==> src/rtl/handshake_pipe.sv <==
// handshake_pipe: chain of STAGES valid/ready skid stages with occupancy count and flush.
// Optional HANDSHAKE_PIPE_STALL_CNT_EN adds a saturating 16-bit downstream stall counter.
module handshake_pipe #(
    parameter  int DATA_W = 8,
    parameter  int STAGES = 2,
    localparam int CNT_W  = $clog2(2*STAGES+1)
) (
    input  logic              clk,
    input  logic              rst,
    input  logic              flush_i,
    input  logic              valid_pre_i,
    input  logic [DATA_W-1:0] data_pre_i,
    output logic              ready_pre_o,
    output logic              valid_post_o,
    output logic [DATA_W-1:0] data_post_o,
    input  logic              ready_post_i,
    output logic [CNT_W-1:0]  count_o
`ifdef HANDSHAKE_PIPE_STALL_CNT_EN
    ,
    output logic [15:0]       stall_cnt_o
`endif
);

    logic [STAGES-1:0]             m_valid;
    logic [STAGES-1:0]             s_valid;
    logic [STAGES-1:0]             in_valid;
    logic [STAGES-1:0]             out_rdy;
    logic [STAGES-1:0]             in_fire;
    logic [STAGES-1:0]             adv;
    logic [STAGES-1:0][DATA_W-1:0] m_data;
    logic [STAGES-1:0][DATA_W-1:0] in_data;

    logic up_fire;
    logic dn_fire;

    for (genvar k = 0; k < STAGES; k++) begin : g_stage
        logic              mv;
        logic              sv;
        logic [DATA_W-1:0] md;
        logic [DATA_W-1:0] sd;

        if (k == 0) begin : g_first
            assign in_valid[k] = valid_pre_i;
            assign in_data[k]  = data_pre_i;
        end else begin : g_chain
            assign in_valid[k] = m_valid[k-1];
            assign in_data[k]  = m_data[k-1];
        end

        if (k == STAGES-1) begin : g_last
            assign out_rdy[k] = ready_post_i;
        end else begin : g_next
            assign out_rdy[k] = !s_valid[k+1];
        end

        assign in_fire[k] = in_valid[k] && !sv;
        assign adv[k]     = !mv || out_rdy[k];
        assign m_valid[k] = mv;
        assign s_valid[k] = sv;
        assign m_data[k]  = md;

        // main/skid update: advance when main is free or drained, else absorb into skid
        always_ff @(posedge clk or posedge rst) begin
            if (rst) begin
                mv <= 1'b0;
                sv <= 1'b0;
                md <= '0;
                sd <= '0;
            end else if (flush_i) begin
                mv <= 1'b0;
                sv <= 1'b0;
            end else if (adv[k]) begin
                mv <= sv || in_fire[k];
                sv <= 1'b0;
                if (sv) begin
                    md <= sd;
                end else if (in_fire[k]) begin
                    md <= in_data[k];
                end
            end else if (in_fire[k]) begin
                sv <= 1'b1;
                sd <= in_data[k];
            end
        end
    end

    assign ready_pre_o  = !s_valid[0];
    assign valid_post_o = m_valid[STAGES-1];
    assign data_post_o  = m_data[STAGES-1];

    assign up_fire = valid_pre_i && ready_pre_o;
    assign dn_fire = valid_post_o && ready_post_i;

    // occupancy tracks boundary fires only; internal hand-offs conserve entries
    always_ff @(posedge clk or posedge rst) begin
        if (rst) begin
            count_o <= '0;
        end else if (flush_i) begin
            count_o <= '0;
        end else begin
            unique case ({up_fire, dn_fire})
                2'b10:   count_o <= count_o + 1'b1;
                2'b01:   count_o <= count_o - 1'b1;
                default: count_o <= count_o;
            endcase
        end
    end

`ifdef HANDSHAKE_PIPE_STALL_CNT_EN
    // counts cycles the output is held back by downstream, saturating
    always_ff @(posedge clk or posedge rst) begin
        if (rst) begin
            stall_cnt_o <= '0;
        end else if (flush_i) begin
            stall_cnt_o <= '0;
        end else if (valid_post_o && !ready_post_i
                     && stall_cnt_o != 16'hFFFF) begin
            stall_cnt_o <= stall_cnt_o + 16'd1;
        end
    end
`else
    // no stall counter in this build
`endif

endmodule

==> config.mk <==
export PLATFORM = ihp-sg13g2
export DESIGN_NAME = handshake_pipe
export DESIGN_NICKNAME = d
export VERILOG_FILES = /design/src/rtl/handshake_pipe.sv
export SDC_FILE = /design/constraint.sdc
export NUM_CORES = 1
export LEC_CHECK = 0
export ABC_CLOCK_PERIOD_IN_PS = 1310
export BUFFER_PORTS_ARGS = -buffer_cell sg13g2_buf_2
export CORE_AREA = 18 18 104 107
export CTS_BUF_LIST = sg13g2_buf_4 sg13g2_buf_8 sg13g2_buf_16
export CTS_CLUSTER_SIZE = 7
export DETAILED_ROUTE_END_ITERATION = 12
export DIE_AREA = 0 0 122 125
export PLACE_DENSITY = 0.65
export SYNTH_ARGS = -nofsm -noshare
export SYNTH_HDL_FRONTEND = slang
export SYNTH_SLANG_ARGS = --single-unit
==> constraint.sdc <==
create_clock -name clk -period 1.31 [get_ports clk]
set_input_delay 0.0655 -clock clk [delete_from_list [all_inputs] [get_ports clk]]
set_output_delay 0.0655 -clock clk [all_outputs]
set_load 0.03 [all_outputs]
# Word level (Yosys, flattened, before mapping)
# Index checks and enable logic that the tools add are counted.
dict set report word_totals {
  ff_bits 39
  latch_bits 0
  ramBits 0
  romBits 0
  input_bits 13
  mem_count 0
}
dict set report op_classes {
  add_sub_neg 2
  mul 0
  div_mod_pow 0
  magnitude_cmp 0
  eq_ne 2
  n_shift 0
  mux 16
  bitwise 3
  n_reduce_logical 22
}
# cell n
set ops {}
lappend ops {{two-way mux 8 bit} 4}
lappend ops {{AND reduction 3 bit} 4}
lappend ops {{two-way mux 1 bit} 10}
lappend ops {{nonzero test 3 bit} 3}
lappend ops {{nonzero test 2 bit} 4}
lappend ops {{one-hot mux 3 bit (2 select lines)} 1}
lappend ops {{logical NOT 1 bit} 4}
lappend ops {{logical OR 1 bit} 4}
lappend ops {{adder 3 x 1 -> 3 bit, second input constant} 1}
lappend ops {{logical AND 1 bit} 3}
lappend ops {{two-way mux 3 bit} 1}
lappend ops {{inverter 1 bit} 3}
lappend ops {{subtractor 3 x 1 -> 3 bit, second input constant} 1}
lappend ops {{== test 2 x 1 -> 1 bit, second input constant} 1}
lappend ops {{== test 2 bit, second input constant} 1}

# Longest topological paths before layout
# Gate-level depths: netlist of the first run.
dict set report logic_depth {
  ltp_word 5
  ltp_mapped 6
  ltp_nobuf 4
}

# Least setup slack after synthesis of the first run
# Ideal clock, no wire load.
dict set report synth_path {
  kind {register -> register}
  start {reg g_stage[1].mv (netlist: valid_post_o)}
  end {reg g_stage[1].sd[0]}
  arrival_ns 0.909
  required_ns 1.188
  path_slack_ns 0.278
  stages_incl_launch_ff 4
  synth_period_minus_slack_ns 1.032
  path_cell_list {dfrbpq_1 > nand2b_2 > nor4_2 > mux2_1}
}
dict set report synth_via {
  elab_chain_cells 4
}
# element line
set synth_rtl {}
lappend synth_rtl {{start: declaration} 37} ;# logic mv;
lappend synth_rtl {{start signal: assignment} 73} ;# mv <= sv || in_fire[k];
lappend synth_rtl {{logical NOT 1 bit} 57} ;# assign adv[k] = !mv || out_rdy[k];
lappend synth_rtl {{logical OR 1 bit} 57}
lappend synth_rtl {{inverter 1 bit (no source line)} n/a}
lappend synth_rtl {{AND reduction 3 bit (no source line)} n/a}
lappend synth_rtl {{end signal: assignment} 82} ;# sd <= in_data[k];
lappend synth_rtl {{end: declaration} 40} ;# logic [DATA_W-1:0] sd;
# No other way between the ends.
# A chain may end at the register's enable or synchronous reset.

# Final worst setup path of the first run
dict set report layout_path {
  start {in flush_i}
  end {reg g_stage[0].md[0]}
}
dict set report layout_via {
  elab_chain_cells 2
}
# element line
set layout_rtl {}
lappend layout_rtl {{start: declaration} 10} ;# input logic flush_i,
lappend layout_rtl {{inverter 1 bit (no source line)} n/a}
lappend layout_rtl {{AND reduction 3 bit (no source line)} n/a}
lappend layout_rtl {{end signal: assignment} 78} ;# md <= in_data[k];
lappend layout_rtl {{end: declaration} 39} ;# logic [DATA_W-1:0] md;
# No other way between the ends.

==> flow_summary.toml, run 1 <==
[run_status]
status = "finished, final reports clean"

[floorplan]
dieHeight_um = 125
ios = 26
core_sq_um = 7430
fp.dieW_um = 122
start_util_pct = 43.0
die_area_sq_um = 15300
taps = 0
rows = 23

[cells_and_area]
drive_gt1_share_pct = 19.5
num-nets-final = 219
syn_to_final_growth_pct = 12.9
stdcell_count = 205
nFillCells = 431
multi_input_area_sq_um = 1170
diodes = 0
regArea_sq_um = 1910

[clock_tree]
numCtsBuffers = 9
clkSinkCount = 39
ctsResizeCount = 0
clk_pin_slew_ns = 0.04
clk_latency_ns = 0.22
cts_buffer_depth = 2
root_buffer = "buf_4"
h-tree-depth = 3
cts_tree = "done"

[grt]
grt_pass1_wl_um = 8190
grt_use_total_pct = 4.92
grt_pass1_vias = 1371
overflow = 0
grt_max_degree = 9
antenna_found_initial = 0

[worst_setup_path]
cp-end-kind = "flip-flop"
critPathMostFrequentCell = "buf_2"
path_buf_inv = 4
crit_chain = "dlygate4sd3_1 > buf_2 > buf_1 > a221oi_1 > buf_2 > nor2_1 > a21oi_1"
r2r-start = "g_stage[1].sv$_DFFE_PP0P_"
cp_max_fo = 7
crit_slowest_cell = "dlygate4sd3_1"
critPathTopFamily = "buffers and inverters"
start_kind = "primary input"
worstPathRequired_ns = 1.41
cp.arrival_ns = 1.25
worst-setup-path-type = "primary input to flip-flop"
startpoint = "flush_i"
max_stage_delay_ns = 0.36

[routing]
antenna_left = 0
wire_per_inst_um = 24.5
drt_iter0_drc = 56
first_pass_iters = 4
wl_um = 5010
vias = 1241
route.detailed.drc = 0
vias_per_cell = 6.05

[place]
dpl_worst_slack_ns = 0.220
dp_cells = 194
io_buffers = 25
post-dp-hpwl_um = 3870
place_congestion = 0.486

[synthesis]
yosysUniqueCellTypes = 23
synth_top_area_share_pct = 59.8
synth_area_leaders = "dfrbpq_1, a21oi_1, mux2_1"
synth.avg_cell_area_sq_um = 20.0
synth-main-ff-cell = "dfrbpq_1"
yosys.area.top_type = "dfrbpq_1"
ys_ff_latch = 39
seq_area_frac_synth_pct = 59.8
synth_common_cells = "dfrbpq_1, a21oi_1, nor2_1, mux2_1, nor2b_1"
ys_warn_count = 1
synth_nets = 173
yosysMostFrequentCell = "dfrbpq_1"
synth_area_sq_um = 3190
netlist_instances = 160

[timing]
drv_fanout = 0
skew_ns = 0.00438
finalCritPeriodShare_pct = 87.5
fin_ws_ns = 0.164
rsz0062_at_grt = "false"
maxClockFrequency_mhz = 873
fin_crit_ns = 1.15
tns_ns = 0
worstMarginPinSlew_ns = 0.370
hold_violations = 0
slew_violations = 0
finalSetupViolCount = 0
max_slew_margin_pct = 85.2

[power]
p_comb_share_pct = 11.0
p_int_mw = 2.17
clkPwrFrac_pct = 19.3
peakVddDrop_mv = 4.43
cellPowerDensity_nw_per_um2 = 734
switching_share_pct = 18.0
p_sw_mw = 0.477
seqPwrFrac_pct = 69.7
p_leak_nw = 256

[run]
max_cap_viol_count = 0

[worst_hold_path]
hold_class = "primary input to flip-flop"
worstHoldStart = "data_pre_i[0]"
metrics by stage:
step | power [mW] | utilization [%] | cell area, sq um | hold slack (ns)
after floorplan | 2.05 | - | 3190 | 0.189
after global placement | 2.14 | 46.5 | 3450 | 0.234
after detailed placement | 2.16 | 46.5 | 3450 | 0.237
after CTS | 2.67 | 48.5 | 3610 | 0.0346
after global routing | 2.75 | 48.5 | 3610 | 0.0263
final | 2.65 | 48.5 | 3610 | 0.0408
power by group through the flow:
stage / sequential (mW) / combinational (mW) / clock, mW
finish: 1.85 / 0.291 / 0.510
global route: 1.86 / 0.318 / 0.571
CTS: 1.85 / 0.295 / 0.527
detailed placement: 1.87 / 0.290 / 0
global placement: 1.86 / 0.283 / 0
floorplan: 1.91 / 0.138 / 0
path summary, 6_finish.rpt:
kind                                                end  slack (ns)  depth (start not counted)
min in group asynchronous  g_stage[1].sd[5]$_DFFE_PP0P_        0.16                          2
min reg2reg                  data_post_o[2]$_DFFE_PP0P_        0.30                          2
max in group asynchronous  g_stage[0].sd[3]$_DFFE_PP0P_        0.86                          3
max                        g_stage[0].md[0]$_DFFE_PP0P_        0.16                          7
max reg2reg                g_stage[0].sd[3]$_DFFE_PP0P_        0.22                          3
min                        g_stage[0].sd[0]$_DFFE_PP0P_        0.04                          2
layout make-up:
| cell class | count | area share (%) |
|---|---|---|
| clock inverters | 1 | 0.151 |
| clock buffers | 9 | 3.62 |
| inverters | 4 | 0.654 |
| repair buffers | 42 | 10.0 |
| flip-flops and latches | 39 | 53.0 |
| multi-input cells | 110 | 32.6 |
per-layer routing:
| metal | global-route usage, % | up-vias | wire [um] |
|---|---|---|---|
| Metal1 | - | 675 | - |
| Metal2 | 12.5 | 551 | 2730 |
| Metal3 | 7.61 | 15 | 2200 |
| Metal4 | 0 | 0 | 81 |
| Metal5 | 0 | - | 0 |
flip-flops by register name, indices dropped and copies added, names as in the netlist:
register,count
g_stage.sd,16
data_post_o,8
g_stage.md,8
count_o,3
g_stage.sv,2
g_stage.mv,1
valid_post_o,1
cell usage in the layout (no fill, tap or decap), types with 2 or more instances in the layout:
cell type,instances
inv_1,4
nor3_2,2
a21oi_1,36
and2_1,9
nor2_1,21
nand2_1,2
buf_2,26
buf_1,15
xnor2_1,2
mux2_1,17
nor3_1,2
dfrbpq_1,39
buf_4,9
nor2b_1,11
kinds of logic after synthesis:
| logic type | share of synthesized area (%) |
|---|---|
| xor gates and xnor gates | 0.909 |
| muxes | 9.66 |
| and+or+nand+nor | 15.1 |
| DFF | 59.8 |
| AOI/OAI and AO/OA | 11.1 |
| buffers and inverters | 3.41 |
worst register-to-register path, stage delays in order, from the launching register on:
cell and delay, ns:
dfrbpq_1 0.26, nand3b_1 0.16, nor3_2 0.31, mux2_1 0.24
repair_timing:
action,CTS,global route
setup buffers,0,0
setup endpoints to repair,0,0
hold buffers,1,0
endpoints found under the hold margin,2,0
No activity file was read; power rests on OpenSTA's default activity.
==> run 2, diff against run 1 <==
--- a/config.mk
+++ b/config.mk
@@ -12,7 +12,8 @@
 export CTS_CLUSTER_SIZE = 7
 export DETAILED_ROUTE_END_ITERATION = 12
 export DIE_AREA = 0 0 122 125
-export PLACE_DENSITY = 0.65
+export HOLD_SLACK_MARGIN = 0.03
+export PLACE_DENSITY = 0.71
 export SYNTH_ARGS = -nofsm -noshare
 export SYNTH_HDL_FRONTEND = slang
 export SYNTH_SLANG_ARGS = --single-unit
==> flow_summary.toml, run 2 (synthesized netlist as in run 1, its figures left out) <==
[cells_and_area]
diodes = 0
final_common_cell = "dfrbpq_1"
syn_to_final_growth_pct = 17.7
final_core_util_pct = 50.6
layout_common_cells = "dfrbpq_1, a21oi_1, buf_2"
num-nets-final = 229
largest_reg_flops = 16
largest-register = "g_stage.sd"
drive_gt1_share_pct = 19.5

[floorplan]
dieHeight_um = 125
ios = 26
rows = 23
start_util_pct = 43.0
taps = 0
die_area_sq_um = 15300
core_sq_um = 7430
fp.dieW_um = 122

[grt]
grt_use_metal2_pct = 10.4
grt_pass1_vias = 1336
antenna_found_initial = 0
grt_pass1_wl_um = 7650
grt_max_degree = 9
grt_use_total_pct = 4.63
overflow = 0
metal4_usage_pct = 0
grt_busiest_layer = "Metal2"
grt_use_metal3_pct = 8.32

[worst_hold_path]
worstHoldStart = "data_pre_i[4]"
holdPathEnd = "g_stage[0].sd[4]$_DFFE_PP0P_"
min_path_cells = 2
hold_class = "primary input to flip-flop"

[timing]
drv_fanout = 0
tns_ns = 0
max_slew_margin_pct = 84.5
finalSetupViolCount = 0
hold_violations = 0
finalCritPeriodShare_pct = 84.2
maxClockFrequency_mhz = 907
slew_violations = 0
worstMarginPinSlew_ns = 0.388
rsz0062_at_grt = "false"
fin_crit_ns = 1.10
skew_ns = 0.00349

[worst_setup_path]
rr_endpoint = "g_stage[0].sd[4]$_DFFE_PP0P_"
cp_max_fo = 8
cp.arrival_ns = 1.21
worst-setup-path-type = "primary input to flip-flop"
cp-end-kind = "flip-flop"
start_kind = "primary input"
reg2regPathDepth = 4
worstPathRequired_ns = 1.41
r2r-start = "g_stage[1].sv$_DFFE_PP0P_"
r2r_slack_ns = 0.27

[run_status]
status = "finished, final reports clean"

[power]
peakVddDrop_mv = 3.96
p_sw_mw = 0.461
clkPwrFrac_pct = 18.9
p_int_mw = 2.19
switching_share_pct = 17.4
cellPowerDensity_nw_per_um2 = 704
p_leak_nw = 249
seqPwrFrac_pct = 69.8
p_comb_share_pct = 11.4

[routing]
route.detailed.drc = 0
vias = 1200
first_pass_iters = 4
vias_per_cell = 5.58
drt_iter0_drc = 48
wl_um = 4760
antenna_left = 0
wire_per_inst_um = 22.1

[clock_tree]
clk_pin_slew_ns = 0.04
h-tree-depth = 3
clk_latency_ns = 0.22
cts_buffer_depth = 2
cts_tree = "done"
root_buffer = "buf_4"
clkSinkCount = 39
numCtsBuffers = 9

[place]
place_congestion = 0.505
io_buffers = 25
post-dp-hpwl_um = 3470

[run]
max_cap_viol_count = 0
[run 2: critical path, cell delays in order]
cell and delay (ns):
dlygate4sd3_1 0.37, buf_2 0.10, nand3b_1 0.14, nor3_2 0.09
buf_1 0.23, mux2_1 0.21
[run 2: layer usage]
layer	routed length [um]	vias up
Metal1	-	693
Metal4	53	0
Metal5	0	-
Metal2	2460	499
Metal3	2240	8
[run 2: worst max-delay path by stage]
stage	end	from	cells after the start	slack, ns
after floorplan	g_stage[1].sd[0]$_DFFE_PP0P_	valid_post_o$_DFFE_PP0P_	3	0.28
after global placement	g_stage[0].sd[0]$_DFFE_PP0P_	g_stage[1].sv$_DFFE_PP0P_	4	0.29
after global routing	data_post_o[1]$_DFFE_PP0P_	flush_i	7	0.13
after CTS	data_post_o[1]$_DFFE_PP0P_	flush_i	7	0.23
after detailed placement	g_stage[0].sd[4]$_DFFE_PP0P_	g_stage[1].sv$_DFFE_PP0P_	4	0.28
final	g_stage[0].sd[4]$_DFFE_PP0P_	flush_i	6	0.21
[run 2: final cells by class]
| cell class | count | area (sq um) |
|---|---|---|
| fillers | 423 | 3670 |
| flip-flops and latches | 39 | 1910 |
| multi-input cells | 110 | 1170 |
| repair buffers | 52 | 515 |
| clock buffers | 9 | 131 |
| inverters | 4 | 23.6 |
| clock inverters | 1 | 5.44 |
[run 2: per-stage QoR]
step                      setup slack (ns)  cells  cell area (sq um)  hold WS [ns]  total power [mW]
after floorplan                      0.278    160               3190         0.189              2.05
after global placement               0.292    197               3490         0.220              2.15
after detailed placement             0.284    197               3490         0.226              2.15
after CTS                            0.231    209               3660        0.0314              2.67
after global routing                 0.128    215               3760        0.0325              2.76
final                                0.207    215               3760        0.0496              2.65
[run 2: power by group through the flow]
| stage | sequential, mW | combinational, mW | clock (mW) |
|---|---|---|---|
| 2_1_floorplan | 1.91 | 0.138 | 0 |
| 3_3_place_gp | 1.86 | 0.283 | 0 |
| 3_5_place_dp | 1.87 | 0.288 | 0 |
| 4_1_cts | 1.85 | 0.294 | 0.524 |
| 5_1_grt | 1.86 | 0.333 | 0.563 |
| 6_report | 1.85 | 0.301 | 0.499 |
[run 2: timing repair]
item                                   in CTS  in global routing
resized for setup                           0                  0
setup buffers                               0                  0
hold buffers                                2                  6
endpoints found under the hold margin       2                  6
==> run 3, diff against run 2 <==
--- a/config.mk
+++ b/config.mk
@@ -5,13 +5,14 @@
 export SDC_FILE = /design/constraint.sdc
 export NUM_CORES = 1
 export LEC_CHECK = 0
-export ABC_CLOCK_PERIOD_IN_PS = 1310
+export ABC_AREA = 1
+export ABC_CLOCK_PERIOD_IN_PS = 1100
 export BUFFER_PORTS_ARGS = -buffer_cell sg13g2_buf_2
-export CORE_AREA = 18 18 104 107
+export CORE_AREA = 18 18 106 109
 export CTS_BUF_LIST = sg13g2_buf_4 sg13g2_buf_8 sg13g2_buf_16
 export CTS_CLUSTER_SIZE = 7
 export DETAILED_ROUTE_END_ITERATION = 12
-export DIE_AREA = 0 0 122 125
+export DIE_AREA = 0 0 124 127
 export HOLD_SLACK_MARGIN = 0.03
 export PLACE_DENSITY = 0.71
 export SYNTH_ARGS = -nofsm -noshare
==> constraint.sdc (replaced) <==
create_clock -name clk -period 1.1 [get_ports clk]
set_input_delay 0.055 -clock clk [delete_from_list [all_inputs] [get_ports clk]]
set_output_delay 0.055 -clock clk [all_outputs]
set_load 0.03 [all_outputs]
==> flow_summary.toml, run 3 <==
[clock_tree]
cts_buffer_depth = 2
clkSinkCount = 39
numCtsBuffers = 9
ctsResizeCount = 0
clk_pin_slew_ns = 0.04
cts_tree = "done"
clk_latency_ns = 0.22
h-tree-depth = 3
root_buffer = "buf_4"

[synthesis]
synth.avg_cell_area_sq_um = 16.8
ys_warn_count = 1
synth_common_cells = "nand2_1, dfrbpq_1, o21ai_1, inv_1, a21oi_1"
yosysMostFrequentCell = "nand2_1"
synth_area_sq_um = 3350
yosysUniqueCellTypes = 20
yosys.area.top_type = "dfrbpq_1"
synth-main-ff-cell = "dfrbpq_1"
synth_area_leaders = "dfrbpq_1, o21ai_1, nand2_1"
synth_top_area_share_pct = 57.0
seq_area_frac_synth_pct = 57.0
ys_ff_latch = 39
synth_nets = 212
netlist_instances = 199

[place]
post-dp-hpwl_um = 3490
dpl_worst_slack_ns = 0.123
place_congestion = 0.472
dp_cells = 235
io_buffers = 25

[timing]
rsz0062_at_grt = "false"
skew_ns = 0.00326
drv_fanout = 0
maxClockFrequency_mhz = 1020
tns_ns = 0
fin_ws_ns = 0.116
finalSetupViolCount = 0
worstMarginPinSlew_ns = 0.213
max_slew_margin_pct = 91.5
hold_violations = 0
finalCritPeriodShare_pct = 89.5
holdWs_ns = 0.0406
slew_violations = 0
fin_crit_ns = 0.984

[cells_and_area]
diodes = 0
stdcell_count = 250
syn_to_final_growth_pct = 12.9
layout_common_cells = "nand2_1, dfrbpq_1, o21ai_1"
drive_gt1_share_pct = 16.8
largest-register = "g_stage.sd"
final_common_cell = "nand2_1"
num-nets-final = 264
largest_reg_flops = 16

[grt]
grt_pass1_vias = 1337
antenna_found_initial = 0
grt_use_total_pct = 4.23
overflow = 0
grt_pass1_wl_um = 7380
grt_max_degree = 9

[worst_setup_path]
rr_endpoint = "g_stage[0].md[0]$_DFFE_PP0P_"
reg2regPathDepth = 6
r2r_slack_ns = 0.12
cp-end-kind = "flip-flop"
worstPathRequired_ns = 1.20
r2r-start = "g_stage[0].sv$_DFFE_PP0P_"
critPathMostFrequentCell = "buf_1"
crit_chain = "buf_1 > buf_1 > nand2_1 > o21ai_1 > nor2_1 > a21oi_1"
cp_max_fo = 8
crit_slowest_cell = "dfrbpq_1"
worst-setup-path-type = "flip-flop to flip-flop"
path_buf_inv = 2
cp.arrival_ns = 1.08
start_kind = "flip-flop"
max_stage_delay_ns = 0.27
critPathTopFamily = "buffers and inverters"

[routing]
route.detailed.drc = 0
drt_iter0_drc = 33
vias = 1280
first_pass_iters = 4
vias_per_cell = 5.12
wl_um = 4440
wire_per_inst_um = 17.8
antenna_left = 0

[power]
cellPowerDensity_nw_per_um2 = 861
power_mw = 3.26
peakVddDrop_mv = 3.87
p_leak_nw = 256

[floorplan]
taps = 0
start_util_pct = 44.1
ios = 26
fp.dieW_um = 124
rows = 23
core_sq_um = 7600
dieHeight_um = 127
die_area_sq_um = 15700

[worst_hold_path]
holdPathEnd = "g_stage[0].sd[3]$_DFFE_PP0P_"
hold_class = "primary input to flip-flop"
worstHoldStart = "data_pre_i[3]"
min_path_cells = 3

[run]
max_cap_viol_count = 0

[run_status]
status = "finished, final reports clean"
run 3: cell count changes after synthesis, moves of 9 or more:
cell | before | now
inv_1 | 3 | 25
a21oi_1 | 36 | 12
o21ai_1 | 0 | 34
mux2_1 | 17 | 8
and2_1 | 9 | 0
nor2_1 | 21 | 11
nand2_1 | 2 | 41
nor2b_1 | 11 | 2
run 3: kinds of logic after synthesis:
group | count (synthesis) | share of synthesized area, %
buffers and inverters | 36 | 9.69
and+or+nand+nor | 70 | 16.6
DFF | 39 | 57.0
AOI/OAI and AO/OA | 46 | 12.4
muxes | 8 | 4.33
run 3: per-stage QoR:
stage	cell area, sq um	utilization, %
global route	3780	49.8
CTS	3780	49.8
finish	3780	49.8
floorplan	3350	-
detailed placement	3570	47.0
global placement	3570	47.0
run 3: layer usage:
layer	GRT usage (%)	routed length (um)	vias to the layer above
Metal1	-	-	770
Metal2	10.2	2360	501
Metal3	7.16	2050	9
Metal4	0	34	0
Metal5	0	0	-
run 3: worst register-to-register path, delay by kind of cell, from the launching register on:
| family | cells | stage delay [ns] |
|---|---|---|
| buffers and inverters | 2 | 0.36 |
| flip-flops | 1 | 0.27 |
| AND/OR/NAND/NOR | 2 | 0.13 |
| AO/OA/AOI/OAI | 2 | 0.11 |
run 3: report_power, final:
group	internal, mW	switching, mW
clock network	0.302	0.301
logic	0.176	0.234
registers	2.18	0.0640
run 3: repair_timing:
item,4_1_cts,5_1_grt
hold buffers,5,0
hold endpoints to repair,5,0
setup buffers,0,0
endpoints found under the setup margin,0,0
run 3: how the worst max path moves through the flow:
stage	slack, ns	start	cells after the start	end
final	0.12	g_stage[0].sv$_DFFE_PP0P_	6	g_stage[0].md[0]$_DFFE_PP0P_
after global routing	0.009	g_stage[0].sv$_DFFE_PP0P_	6	g_stage[0].md[0]$_DFFE_PP0P_
after CTS	0.12	g_stage[0].sv$_DFFE_PP0P_	6	g_stage[0].md[0]$_DFFE_PP0P_
after detailed placement	0.12	g_stage[0].sv$_DFFE_PP0P_	6	g_stage[0].md[0]$_DFFE_PP0P_
after global placement	0.17	g_stage[0].sv$_DFFE_PP0P_	6	g_stage[0].md[0]$_DFFE_PP0P_
after floorplan	0.16	rst	1	count_o[0]$_DFFE_PP0P_
run 3: cell type report:
| type | instances | area (sq um) |
|---|---|---|
| clock buffer | 9 | 131 |
| clock inverter | 1 | 5.44 |
| timing repair buffer | 50 | 455 |
| multi-input combinational | 124 | 1120 |
| inverter | 27 | 165 |
| fill | 440 | 3810 |
| sequential | 39 | 1910 |
